File: src/rtl/pit_pkg.sv
// pit_pkg: shared control-word field positions, encodings and mode folding.
package pit_pkg;
  localparam int SC_HI = 7;
  localparam int SC_LO = 6;
  localparam int RW_HI = 5;
  localparam int RW_LO = 4;
  localparam int M_HI = 3;
  localparam int M_LO = 1;
  localparam int BCD_BIT = 0;
  typedef enum logic [1:0] {
    RW_LATCH   = 2'b00,
    RW_LSB     = 2'b01,
    RW_MSB     = 2'b10,
    RW_LSB_MSB = 2'b11
  } rw_e;
  localparam logic [1:0] SC_READBACK = 2'b11;
  localparam logic [2:0] M0 = 3'd0;
  localparam logic [2:0] M1 = 3'd1;
  localparam logic [2:0] M2 = 3'd2;
  localparam logic [2:0] M3 = 3'd3;
  localparam logic [2:0] M4 = 3'd4;
  localparam logic [2:0] M5 = 3'd5;
  // Modes 6/7 are don't-care aliases of 2/3 on the 8254.
  function automatic logic [2:0] fold_mode(input logic [2:0] m, input logic en);
    return (en && m[2:1] == 2'b11) ? {1'b0, m[1:0]} : m;
  endfunction
  function automatic logic [5:0] fold_cw(input logic [5:0] cw, input logic en);
    return {cw[5:4], fold_mode(cw[3:1], en), cw[0]};
  endfunction
endpackage

File: src/rtl/pit_ctrl_word_unit_if.sv
// pit_ctrl_word_unit_if: control-address bus between the bus interface and the control-word unit.
interface pit_ctrl_word_unit_if;
  logic       wr_en;
  logic [7:0] wr_data;
  logic       rd_en;
  logic [7:0] rd_data;
  modport master (output wr_en, output wr_data, output rd_en, input rd_data);
  modport slave (input wr_en, input wr_data, input rd_en, output rd_data);
endinterface

File: src/rtl/pit_cw_channel.sv
// pit_cw_channel: one channel's stored control word and null-count flag.
module pit_cw_channel
  import pit_pkg::*;
#(
  parameter bit FOLD_MODES = 1'b1,
  parameter logic [5:0] RST_CW = 6'b11_000_0
) (
  input  logic       clk,
  input  logic       rst,
  input  logic       load,
  input  logic [5:0] cwIn,
  input  logic       countLoaded,
  output logic [5:0] cw,
  output logic       nullCnt
);
  always_ff @(posedge clk or posedge rst) begin
    if (rst) begin
      cw      <= fold_cw(RST_CW, FOLD_MODES);
      nullCnt <= 1'b1;
    end else begin
      if (load) cw <= fold_cw(cwIn, FOLD_MODES);
      nullCnt <= load | (nullCnt & ~countLoaded);
    end
  end
endmodule

File: src/rtl/pit_ctrl_word_unit.sv
// pit_ctrl_word_unit: control-word decoder, per-channel register file and command pulse generator.
module pit_ctrl_word_unit
  import pit_pkg::*;
#(
  parameter int NUM_CH = 3,
  parameter bit FOLD_MODES = 1'b1,
  parameter logic [5:0] RST_CW = 6'b11_000_0
) (
  input  logic                  clk,
  input  logic                  rst,
  pit_ctrl_word_unit_if.slave   bus,
  input  logic [NUM_CH-1:0]     count_loaded_i,
  output logic [6*NUM_CH-1:0]   cw_o,
  output logic [NUM_CH-1:0]     cw_load_o,
  output logic [NUM_CH-1:0]     cnt_latch_o,
  output logic [NUM_CH-1:0]     sts_latch_o,
  output logic [NUM_CH-1:0]     null_cnt_o
);
  logic [1:0] sc;
  rw_e rw;
  logic isChan, isRb;
  logic [NUM_CH-1:0] loadNext, cntNext, stsNext;
  assign sc = bus.wr_data[SC_HI:SC_LO];
  assign rw = rw_e'(bus.wr_data[RW_HI:RW_LO]);
  assign isChan = bus.wr_en && int'(sc) < NUM_CH;
  assign isRb = bus.wr_en && sc == SC_READBACK;
  // Read-back bits are active-low requests: bit 5 = count, bit 4 = status.
  always_comb begin
    loadNext = '0;
    cntNext = '0;
    stsNext = '0;
    for (int i = 0; i < NUM_CH; i++) begin
      loadNext[i] = isChan && int'(sc) == i && rw != RW_LATCH;
      cntNext[i] = (isChan && int'(sc) == i && rw == RW_LATCH) ||
                   (isRb && bus.wr_data[M_LO+i] && !bus.wr_data[RW_HI]);
      stsNext[i] = isRb && bus.wr_data[M_LO+i] && !bus.wr_data[RW_LO];
    end
  end
  always_ff @(posedge clk or posedge rst) begin
    if (rst) begin
      cw_load_o   <= '0;
      cnt_latch_o <= '0;
      sts_latch_o <= '0;
      bus.rd_data <= '0;
    end else begin
      cw_load_o   <= loadNext;
      cnt_latch_o <= cntNext;
      sts_latch_o <= stsNext;
      if (bus.wr_en) bus.rd_data <= bus.wr_data;
    end
  end
  for (genvar g = 0; g < NUM_CH; g++) begin : gCh
    pit_cw_channel #(
      .FOLD_MODES(FOLD_MODES),
      .RST_CW    (RST_CW)
    ) uCh (
      .clk        (clk),
      .rst        (rst),
      .load       (loadNext[g]),
      .cwIn       (bus.wr_data[5:0]),
      .countLoaded(count_loaded_i[g]),
      .cw         (cw_o[6*g+:6]),
      .nullCnt    (null_cnt_o[g])
    );
  end
endmodule
File: src/flat_wrapper.sv
// flat-port wrapper written by rule: the top's interface ports become plain ports
module pit_ctrl_word_unit_flat import pit_pkg::*;
#(
  parameter int NUM_CH = 3,
  parameter bit FOLD_MODES = 1'b1,
  parameter logic [5:0] RST_CW = 6'b11_000_0
)
  (clk, rst, count_loaded_i, cw_o, cw_load_o, cnt_latch_o, sts_latch_o, null_cnt_o, bus_wr_en, bus_wr_data, bus_rd_en, bus_rd_data);
  pit_ctrl_word_unit_if bus_i ();
  input  logic clk;
  input  logic rst;
  input  logic [NUM_CH-1:0] count_loaded_i;
  output logic [6*NUM_CH-1:0] cw_o;
  output logic [NUM_CH-1:0] cw_load_o;
  output logic [NUM_CH-1:0] cnt_latch_o;
  output logic [NUM_CH-1:0] sts_latch_o;
  output logic [NUM_CH-1:0] null_cnt_o;
  input wire logic [$bits(bus_i.wr_en)-1:0] bus_wr_en;
  input wire logic [$bits(bus_i.wr_data)-1:0] bus_wr_data;
  input wire logic [$bits(bus_i.rd_en)-1:0] bus_rd_en;
  output wire logic [$bits(bus_i.rd_data)-1:0] bus_rd_data;
  assign bus_i.wr_en = bus_wr_en;
  assign bus_i.wr_data = bus_wr_data;
  assign bus_i.rd_en = bus_rd_en;
  assign bus_rd_data = bus_i.rd_data;
  pit_ctrl_word_unit #(.NUM_CH(NUM_CH), .FOLD_MODES(FOLD_MODES), .RST_CW(RST_CW)) u_core (.clk(clk), .rst(rst), .bus(bus_i), .count_loaded_i(count_loaded_i), .cw_o(cw_o), .cw_load_o(cw_load_o), .cnt_latch_o(cnt_latch_o), .sts_latch_o(sts_latch_o), .null_cnt_o(null_cnt_o));
endmodule
File: config.mk
export PLATFORM = ihp-sg13g2
export DESIGN_NAME = pit_ctrl_word_unit_flat
export DESIGN_NICKNAME = d
export VERILOG_FILES = /design/src/rtl/pit_pkg.sv /design/src/rtl/pit_ctrl_word_unit_if.sv /design/src/rtl/pit_cw_channel.sv /design/src/rtl/pit_ctrl_word_unit.sv /design/src/flat_wrapper.sv
export SDC_FILE = /design/constraint.sdc
export NUM_CORES = 1
export LEC_CHECK = 0
export BUFFER_PORTS_ARGS = -buffer_cell sg13g2_buf_2
export CORE_MARGIN = 20
export CORE_UTILIZATION = 55
export CTS_BUF_LIST = sg13g2_buf_16
export DETAILED_ROUTE_END_ITERATION = 6
export GPL_ROUTABILITY_DRIVEN = 0
export PLACE_DENSITY_LB_ADDON = 0.2
export SYNTH_ARGS = -nofsm -noshare
export SYNTH_HDL_FRONTEND = slang
export SYNTH_HIERARCHICAL = 1
export SYNTH_SLANG_ARGS = --single-unit
File: constraint.sdc
create_clock -name clk -period 1.4 [get_ports clk]
set_input_delay 0 -clock clk [delete_from_list [all_inputs] [get_ports clk]]
set_output_delay 0 -clock clk [all_outputs]
set_load 0.005 [all_outputs]
==> summary.md, run 1 <==
| Metric | Value |
|---|---|
| Post-CTS Setup Inserts | `0` |
| Fin. max-slew vios | `0` |
| Clock power share | `40.0%` |
| Initial antenna violation count | `0` |
| Clock buffer depth | `2` |
| Port bufs | `about 50` |
| Sw Share | `15.76%` |
| Worst-path clk slew | `around 0.020 ns` |
| Post-layout nets | `207` |
| Net Count, Synth | `135` |
| Worst-margin pin slew | `0.2346 ns` |
| Hold Slack | `approximately 0.016 ns` |
| Post-CTS resize count | `0` |
| Critical path launch point type | `input port` |
| Total gr overflow | `0` |
| Layout area overhead | `28.14%` |
| Period utilization | `54.86%` |
| Worst path top cell family by delay | `buffers and inverters` |
| Well tap count | `0` |
| NetSw | `0.5072 mW` |
| ANT cells | `0` |
| First-pass GRT wire length | `about 7800 um` |
| CTS tree | `done` |
| Worst hold path class | `in -> reg` |
| Wire per inst | `27.02 um` |
| Routed wire length | `between 5000 and 6000 um` |
| Crit path top cell by count | `buf_1` |
| Final setup vio count | `0` |
| Clock skew | `0 ns` |
| Data arrival, critical path | `0.81 ns` |
| Die Area | `12650 um^2` |
| Die height | `roughly 110 um` |
| Fmax | `1.302 GHz` |
| Cells after Synth | `120` |
| Post-synthesis area per instance | `24.07 um^2` |
| DIE WIDTH | `112.5 um` |
| Io pins | `53` |
| H-tree depth | `3` |
| CTS Buf Count | `9` |
| Internal | `2.710 mW` |
| Crit-path max FO | `8` |
| Core area | `roughly 5000 um^2` |
| CP Capture Type | `flop` |
| CP Buf/Inv Count | `3` |
| Final ANT Viol Nets | `0` |
| Critical path class | `in -> reg` |
| Cell row count | `18` |
| Clock Sink Count | `38` |
| Maximum capacitance violations | `0` |
| DR iter-0 viols | `54` |
| Largest net degree at the start of global routing | `9` |
| Vias in the first global route | `around 1200` |
| DR vias | `roughly 1000` |
| Peak supply drop | `0.005992 V` |
| Critical Path RT | `around 1.4 ns` |
| Via/cell ratio | `5.406` |
| All-Layer GR Usage | `6.107%` |
| Critical-path top delay cell | `buf_1` |
| Initial core utilization | `58.96%` |
| Max-fanout violation count | `0` |
| Slew margin rel. | `90.64%` |
| Pwr per Cell Area | `around 870 nW/um^2` |
| Root buf cell | `buf_16` |
| Synth warnings | `7` |
| RSZ-0062 raised after global routing | `false` |
| Fin. Hold Viols | `0` |
| Sequential fraction of the synthesis area | `64.45%` |
| Status | `finished clean` |
| # hold bufs at CTS | `0` |
| DRC | `0` |
| Critical-path cell list | `buf_2 > o21ai_1 > nor3_1 > buf_1 > buf_1 > mux2_1` |
| Gate power share | `8.4%` |
| Detailed placer's ending HPWL | `3983 um` |
| Netlist cell types | `15` |
| Leakage | `about 110 nW` |
| Worst path max stage delay | `between 0.15 and 0.2 ns` |
| Clock latency on the worst-skew pair | `around 0.16 ns` |
| Post-Syn Area | `~2900 um^2` |
| Final core utilization | `about 76%` |
| Share of cells above drive strength 1 | `33.85%` |
| Synthesized flop and latch total | `38` |
| Detailed Routing Iterations Pass 1 | `4` |
| Setup Total Neg Slack | `0 ns` |
| Tmin final | `just under 0.8 ns` |
| Flop pwr share | `51.6%` |
[worst paths after layout]
kind | start | end | slack, ns | cells past startpoint
worst max-delay path | bus_wr_en | u_core/gCh[0].uCh/cw[1] | 0.63 | 6
worst min-delay path | count_loaded_i[2] | u_core/gCh[2].uCh/nullCnt | 0.02 | 3
worst max register to register | u_core/bus.rd_data[4] | u_core/bus.rd_data[4] | 0.97 | 1
worst min register to register | u_core/gCh[2].uCh/nullCnt | u_core/gCh[2].uCh/nullCnt | 0.29 | 2
max in group asynchronous | rst | u_core/bus.rd_data[4] | 1.00 | 3
min in group asynchronous | rst | u_core/bus.rd_data[2] | 0.10 | 2
[cells by family (layout without fill, tap and decap cells)]
kind of cell,after synthesis,after routing,synth area share [%]
DFF,38,38,64.45
buffers and inverters,25,97,10.24
and+or+nand+nor,26,26,9.296
AOI/OAI and AO/OA,11,11,3.455
muxes,20,20,12.56
[layout make-up]
type	instances	area, um^2
Clock inverter	2	10.89
Inverter	21	114.3
Clock buffer	9	408.2
Timing Repair Buffer	65	575.2
Multi-Input combinational cell	57	731.2
Sequential cell	38	1862
Fill cell	188	1198
[per-layer routing]
metal	GRT usage (%)	up-vias	wire, um
Metal1	-	559	-
Metal2	14.85	475	2764
Metal3	10.16	4	2416
Metal4	0	0	6
Metal5	0	-	0
[stage by stage]
| step | setup WS (ns) | instance area, um^2 | instances | power [mW] |
|---|---|---|---|---|
| detailed placement | 0.4670 | 3266 | 180 | 1.943 |
| finish | 0.6320 | 3701 | 192 | 3.217 |
| global placement | 0.4802 | 3266 | 180 | 1.934 |
| floorplan | 0.6314 | 2889 | 120 | 1.794 |
| global route | 0.5660 | 3701 | 192 | 3.308 |
| CTS | 0.6410 | 3685 | 191 | 3.232 |
[power groups by stage]
stage | registers [mW] | logic (mW) | clock network [mW]
global route | 1.67 | 0.299 | 1.34
global placement | 1.67 | 0.268 | 0
finish | 1.66 | 0.270 | 1.29
detailed placement | 1.67 | 0.274 | 0
CTS | 1.66 | 0.276 | 1.30
floorplan | 1.66 | 0.129 | 0
[cell usage in the layout, fill, tap and decap left out]
cell and instances:
a21oi_1 7, buf_1 12, buf_16 9, buf_2 52, dfrbpq_1 38, dlygate4sd3_1 1
inv_1 23, mux2_1 20, nand2_1 1, nand2b_1 3, nand2b_2 2, nand3_1 1
nor2_1 3, nor2b_1 7, nor3_1 6, nor4_2 2, o21ai_1 4, or3_1 1
[tightest hold or removal path, stage by stage]
cell     delay, ns
buf_2         0.06
inv_1         0.03
a21oi_1       0.05
[cells in the mapped netlist]
cell type,count,area [um^2]
inv_1,21,114.3
nor3_1,6,54.43
dfrbpq_1,38,1862
nand2b_1,3,27.22
or3_1,1,12.70
mux2_1,20,362.9
nor2b_1,7,63.50
nand3_1,1,9.072
a21oi_1,7,63.50
o21ai_1,4,36.29
nor4_2,2,43.55
nor2_1,3,21.77
nand2_1,1,7.258
buf_16,4,181.4
nand2b_2,2,29.03
[state kept, by name, indices dropped and copies added (netlist names)]
register / count
u_core/gCh.uCh/cw: 18
u_core/sts_latch_o: 3
u_core/gCh.uCh/nullCnt: 3
u_core/cw_load_o: 3
u_core/bus.rd_data: 8
u_core/cnt_latch_o: 3
Power figures use the tool's default switching activity.
==> run 2: changes to the inputs <==
Settings changed: ABC_AREA set to 1, CORE_UTILIZATION 55 to 50.
Clock period 1.4 ns to 0.8 ns, I/O delays scaled along.
==> summary.md, run 2 <==
| Metric | Value |
|---|---|
| Metal3 routed WL | `2361 um` |
| Critical path class | `in -> reg` |
| Die height | `114.9 um` |
| Synth warnings | `7` |
| Non-filler cells, final | `224` |
| Post-route setup slack | `about 0.15 ns` |
| Critical-path top delay cell | `nor2b_1` |
| First-pass GRT wire length | `8100 um` |
| Post-synthesis area per instance | `about 19 um^2` |
| RSZ-0062 raised after global routing | `false` |
| DR vias | `1182` |
| Synth area leader | `dfrbpq_1` |
| Wire length on Metal2 | `2895 um` |
| Worst hold path class | `in -> reg` |
| Total gr overflow | `0` |
| DIE WIDTH | `114.9 um` |
| Crit-path max FO | `6` |
| Initial core utilization | `52.50%` |
| Post-layout nets | `239` |
| Detailed placer's ending HPWL | `4274 um` |
| H-tree depth | `3` |
| Well tap count | `0` |
| Core area | `about 5300 um^2` |
| Slew margin rel. | `91.23%` |
| Metal4 wire length | `between 40 and 50 um` |
| CP Capture Type | `flop` |
| Dpl cells | `about 210` |
| Critical path launch point type | `input port` |
| Final setup vio count | `0` |
| Commonest non-fill, non-tap cells in the layout | `buf_2, dfrbpq_1, inv_1, a21oi_1` |
| Vias in the first global route | `1263` |
| Reg-to-Reg End | `u_core/gCh[1].uCh/cw[1]` |
| Cells after Synth | `150` |
| Clock skew | `0 ns` |
| Initial antenna violation count | `0` |
| Peak supply drop | `0.01706 V` |
| Fin. max-slew vios | `0` |
| Top_reg_cell synth | `dfrbpq_1` |
| DR iter-0 viols | `72` |
| Root buf cell | `buf_16` |
| Net Count, Synth | `165` |
| Worst Hold Depth | `3` |
| ANT cells | `0` |
| Post-CTS Setup Inserts | `0` |
| Die Area | `13200 um^2` |
| Synthesized flop and latch total | `38` |
| Max reg flops | `18` |
| Top cells by area, synth | `dfrbpq_1, inv_1, a21oi_1, nand2_1, nor2_1` |
| Leakage | `~130 nW` |
| Largest registers | `u_core/gCh.uCh/cw x18, u_core/bus.rd_data x8` |
| Fin. Hold Viols | `0` |
| Critical-path cell list | `buf_2 > inv_2 > nor3_1 > nor2b_1 > buf_1 > nand2_1 > o21ai_1` |
| Post-synth top area share | `66.36%` |
| All-Layer GR Usage | `5.933%` |
| Worst-margin pin slew | `0.2198 ns` |
| Flop pwr share | `about half` |
| Dpl ws | `-0.0006964 ns` |
| CTS Buf Count | `9` |
| Tmin final | `0.6486 ns` |
| Netlist cell types | `19` |
| Layout area overhead | `33.83%` |
| Sw Share | `15.79%` |
| Cell row count | `19` |
| CTS tree | `done` |
| Critical Path RT | `around 0.82 ns` |
| Final ANT Viol Nets | `0` |
| Largest net degree at the start of global routing | `9` |
| Most frequent cells after synthesis | `dfrbpq_1, inv_1, a21oi_1, nand2_1, nor2_1` |
| Data arrival, critical path | `0.67 ns` |
| DRC | `0` |
| Port bufs | `51` |
| Endpoint, Worst Hold | `u_core/gCh[2].uCh/nullCnt` |
| Maximum capacitance violations | `0` |
| Share of cells above drive strength 1 | `33.04%` |
| Clock Sink Count | `38` |
| Clock buffer depth | `2` |
| Gate power share | `7.7%` |
| Clock power share | `between 40% and 50%` |
| Post-CTS resize count | `0` |
| Via/cell ratio | `~5.3` |
| Max-fanout violation count | `0` |
| Finished Cell Area | `roughly 3800 um^2` |
| Detailed Routing Iterations Pass 1 | `4` |
| Largest Register | `u_core/gCh.uCh/cw` |
| # hold bufs at CTS | `0` |
| Post-Syn Area | `2805 um^2` |
| Most common cell after layout, fill and taps aside | `buf_2` |
| R2R setup slack | `0.38 ns` |
| Worst-path clk slew | `0.02 ns` |
| Io pins | `53` |
| Count leader, synth | `dfrbpq_1` |
| Setup Total Neg Slack | `0 ns` |
| R2R depth | `2` |
| Period utilization | `81.08%` |
| Worst path max stage delay | `approximately 0.16 ns` |
| Routed wire length | `5304 um` |
| Clock latency on the worst-skew pair | `0.16 ns` |
| Pwr per Cell Area | `1474 nW/um^2` |
| Internal | `4.660 mW` |
| Area after DPL | `~3300 um^2` |
| Fmax | `around 1.5 GHz` |
| Status | `finished clean` |
| HP Start | `count_loaded_i[2]` |
| Reg2reg start | `u_core/gCh[1].uCh/cw[1]` |
| Sequential fraction of the synthesis area | `around two thirds` |
| NetSw | `0.8738 mW` |
| Wire per inst | `23.68 um` |
-- run 2: cell count changes after synthesis, moves of 6 or more --
cell     change
nor2_1      +11
mux2_1      -18
a21oi_1     +10
nand2_1     +13
inv_1       +10
nand3_1      +6
-- run 2: final cells by class --
| type | count | area, um^2 |
|---|---|---|
| Clock inverter | 2 | 10.89 |
| Timing Repair Buffer | 67 | 609.6 |
| Fill cell | 250 | 1589 |
| Clock buffer | 9 | 408.2 |
| Sequential cell | 38 | 1862 |
| Multi-Input combinational cell | 75 | 680.4 |
| Inverter | 33 | 183.3 |
-- run 2: worst max path at each step --
stage / from / slack (ns) / depth (start not counted) / end
final: bus_wr_en / 0.15 / 7 / u_core/gCh[1].uCh/cw[1]
after global routing: bus_wr_en / 0.04 / 7 / u_core/gCh[0].uCh/cw[1]
after CTS: bus_wr_en / 0.15 / 7 / u_core/gCh[1].uCh/cw[1]
after detailed placement: bus_wr_en / -0.0007 / 7 / u_core/gCh[0].uCh/cw[4]
after global placement: bus_wr_en / 0.03 / 7 / u_core/gCh[0].uCh/cw[5]
after floorplan: bus_wr_en / 0.11 / 6 / u_core/gCh[1].uCh/cw[3]
-- run 2: metrics by stage --
stage	hold slack, ns	power, mW	util, %
finish	0.01257	5.534	70.25
global route	0.01194	5.703	70.25
CTS	0.007462	5.577	70.25
detailed placement	0.1776	3.337	62.41
global placement	0.1689	3.315	62.41
floorplan	0.05633	3.055	-
-- run 2: routing by layer --
metal   part of all wire [%]  global-route usage, %  vias up
Metal1                     -                      -      644
Metal2                    55                  14.96      524
Metal3                    45                  9.442       14
Metal4                  0.89                      0        0
Metal5                     0                      0        -
-- run 2: cell families after synthesis --
| logic type | synth area share [%] |
|---|---|
| compound gates | 7.891 |
| buf+inv | 9.379 |
| flops | 66.36 |
| mux | 1.294 |
| simple gates | 15.07 |
-- run 2: critical path: cells and delay by family --
family | cells | cell delay [ns]
AND/OR/NAND/NOR | 3 | 0.37
buffers and inverters | 3 | 0.26
AO/OA/AOI/OAI | 1 | 0.05
-- run 2: power groups by stage --
stage	logic (mW)	registers, mW	clock network (mW)
2_1_floorplan	0.173	2.88	0
3_3_place_gp	0.429	2.89	0
3_5_place_dp	0.444	2.89	0
4_1_cts	0.444	2.88	2.25
5_1_grt	0.492	2.89	2.32
6_report	0.429	2.87	2.23
==> run 3: changes to the inputs <==
Settings changed: ABC_AREA 1 to 0, CORE_UTILIZATION 50 to 51.
==> summary.md, run 3 (same netlist as run 1, synthesis figures left out) <==
| Metric | Value |
|---|---|
| Largest net degree at the start of global routing | `9` |
| Design Power | `about 5.6 mW` |
| Status | `finished clean` |
| Most common cell after layout, fill and taps aside | `buf_2` |
| Slew margin rel. | `between 90% and 100%` |
| Fin. Hold Viols | `0` |
| H-tree depth | `3` |
| Fin. max-slew vios | `0` |
| R2R setup slack | `0.37 ns` |
| Critical path class | `in -> reg` |
| All-Layer GR Usage | `5.989%` |
| Internal | `about 4.8 mW` |
| Post-CTS resize count | `0` |
| Sequential cell area | `1862 um^2` |
| Largest Register | `u_core/gCh.uCh/cw` |
| Tmin final | `0.6934 ns` |
| Final ANT Viol Nets | `0` |
| Core area | `5378 um^2` |
| Worst-margin pin slew | `0.2183 ns` |
| Post-layout nets | `211` |
| Cell row count | `19` |
| Critical Path RT | `0.84 ns` |
| Critical path launch point type | `input port` |
| DR iter-0 viols | `48` |
| Commonest non-fill, non-tap cells in the layout | `buf_2, dfrbpq_1, inv_1, mux2_1, buf_1` |
| Total gr overflow | `0` |
| DIE WIDTH | `115.3 um` |
| Initial core utilization | `between 50% and 60%` |
| Dpl ws | `between 0.02 and 0.025 ns` |
| Worst-path clk slew | `0.02 ns` |
| Die Area | `13280 um^2` |
| Maximum capacitance violations | `0` |
| Critical-path cell list | `buf_2 > o21ai_1 > nor3_1 > dlygate4sd3_1` |
| Initial antenna violation count | `0` |
| Leakage | `132.2 nW` |
| Via/cell ratio | `between 5 and 6` |
| Vias in the first global route | `about 1100` |
| Root buf cell | `buf_16` |
| Non-filler cells, final | `196` |
| Period utilization | `between 80% and 90%` |
| Clock skew | `0 ns` |
| Setup Total Neg Slack | `0 ns` |
| Wire per inst | `28.78 um` |
| Worst hold path class | `in -> reg` |
| DRC | `0` |
| DR vias | `1083` |
| Peak supply drop | `0.01163 V` |
| Io pins | `53` |
| Fmax | `about 1.4 GHz` |
| Largest registers | `u_core/gCh.uCh/cw x18, u_core/bus.rd_data x8` |
| Clock latency on the worst-skew pair | `about 0.16 ns` |
| Max-fanout violation count | `0` |
| Final setup vio count | `0` |
| ANT cells | `0` |
| Share of cells above drive strength 1 | `34.69%` |
| Gate power share | `8.7%` |
| Detailed placer's ending HPWL | `4277 um` |
| Dpl cells | `183` |
| NetSw | `between 0.8 and 0.9 mW` |
| Clock Sink Count | `38` |
| Well tap count | `0` |
| RSZ-0062 raised after global routing | `false` |
| Crit-path max FO | `3` |
| Clock buffer depth | `2` |
| Pwr per Cell Area | `roughly 1500 nW/um^2` |
| CP Capture Type | `flop` |
| First-pass GRT wire length | `8395 um` |
| Area occupied by multi-input gates | `about 730 um^2` |
| Metal3 routed WL | `2458 um` |
| Routed wire length | `5641 um` |
| Post-route setup slack | `~0.11 ns` |
| Worst path max stage delay | `0.42 ns` |
| Fillers | `240` |
| CTS Buf Count | `9` |
| Clock power share | `39.8%` |
| Metal4 wire length | `50 um` |
| Layout area overhead | `30.15%` |
| Port bufs | `51` |
| Die height | `115.3 um` |
| Critical-path top delay cell | `dlygate4sd3_1` |
| Detailed Routing Iterations Pass 1 | `4` |
| Wire length on Metal2 | `3132 um` |
| Data arrival, critical path | `0.73 ns` |
| Hold Slack | `between 0.009 and 0.01 ns` |
| Flop pwr share | `51.5%` |
| Sw Share | `15.90%` |
| Max reg flops | `18` |
| CTS tree | `done` |
==> run 3: cell types whose count changed in the layout (fill, tap and decap cells not counted), moves of 3 or more <==
cell / previous run / this run
nor2_1: 14 / 3
nor2b_1: 2 / 7
nand2_1: 14 / 1
a21oi_1: 17 / 7
nand3_1: 7 / 1
nor3_2: 3 / 0
nor3_1: 3 / 6
mux2_1: 2 / 20
inv_1: 33 / 23
==> run 3: worst max-delay path: cells and delay by family <==
family	cells	cell delay [ns]
buffers and inverters	2	0.49
AO/OA/AOI/OAI	1	0.09
AND/OR/NAND/NOR	1	0.15
==> run 3: cell type report <==
cell class              instances  area share, %
multi-input cells              57          19.45
repair buffers                 69          16.84
flip-flops and latches         38          49.52
clock inverters                 2         0.2896
clock buffers                   9          10.86
inverters                      21          3.041
==> run 3: path summary, 6_finish.rpt <==
| path | from | end | cells after the start |
|---|---|---|---|
| max | bus_wr_data[5] | u_core/cw_load_o[0] | 4 |
| min | count_loaded_i[1] | u_core/gCh[1].uCh/nullCnt | 3 |
| max reg2reg | u_core/gCh[1].uCh/cw[5] | u_core/gCh[1].uCh/cw[5] | 2 |
| min reg2reg | u_core/gCh[1].uCh/nullCnt | u_core/gCh[1].uCh/nullCnt | 2 |
| max in group asynchronous | rst | u_core/cnt_latch_o[0] | 4 |
| min in group asynchronous | rst | u_core/bus.rd_data[5] | 2 |
==> run 3: what timing repair did <==
item	4_1_cts	5_1_grt
hold endpoints to repair	2	0
hold buffers	2	0
setup buffers	0	0
==> run 3: power groups by stage <==
stage,clock network [mW],logic (mW),registers (mW)
floorplan,0,0.226,2.91
global route,2.33,0.541,2.93
detailed placement,0,0.497,2.92
CTS,2.27,0.504,2.91
finish,2.25,0.490,2.91
global placement,0,0.477,2.92
==> run 3: metal layers <==
metal | vias up | GRT usage (%) | part of all wire (%)
Metal1 | 577 | - | -
Metal2 | 496 | 15.82 | 56
Metal3 | 10 | 9.029 | 44
Metal4 | 0 | 0 | 0.89
Metal5 | - | 0 | 0
==> run 3: per-stage QoR <==
stage,utilization [%],area [um^2]
finish,69.91,3759
CTS,69.91,3759
detailed placement,61.50,3308
global placement,61.23,3293
floorplan,-,2889
global route,69.91,3759
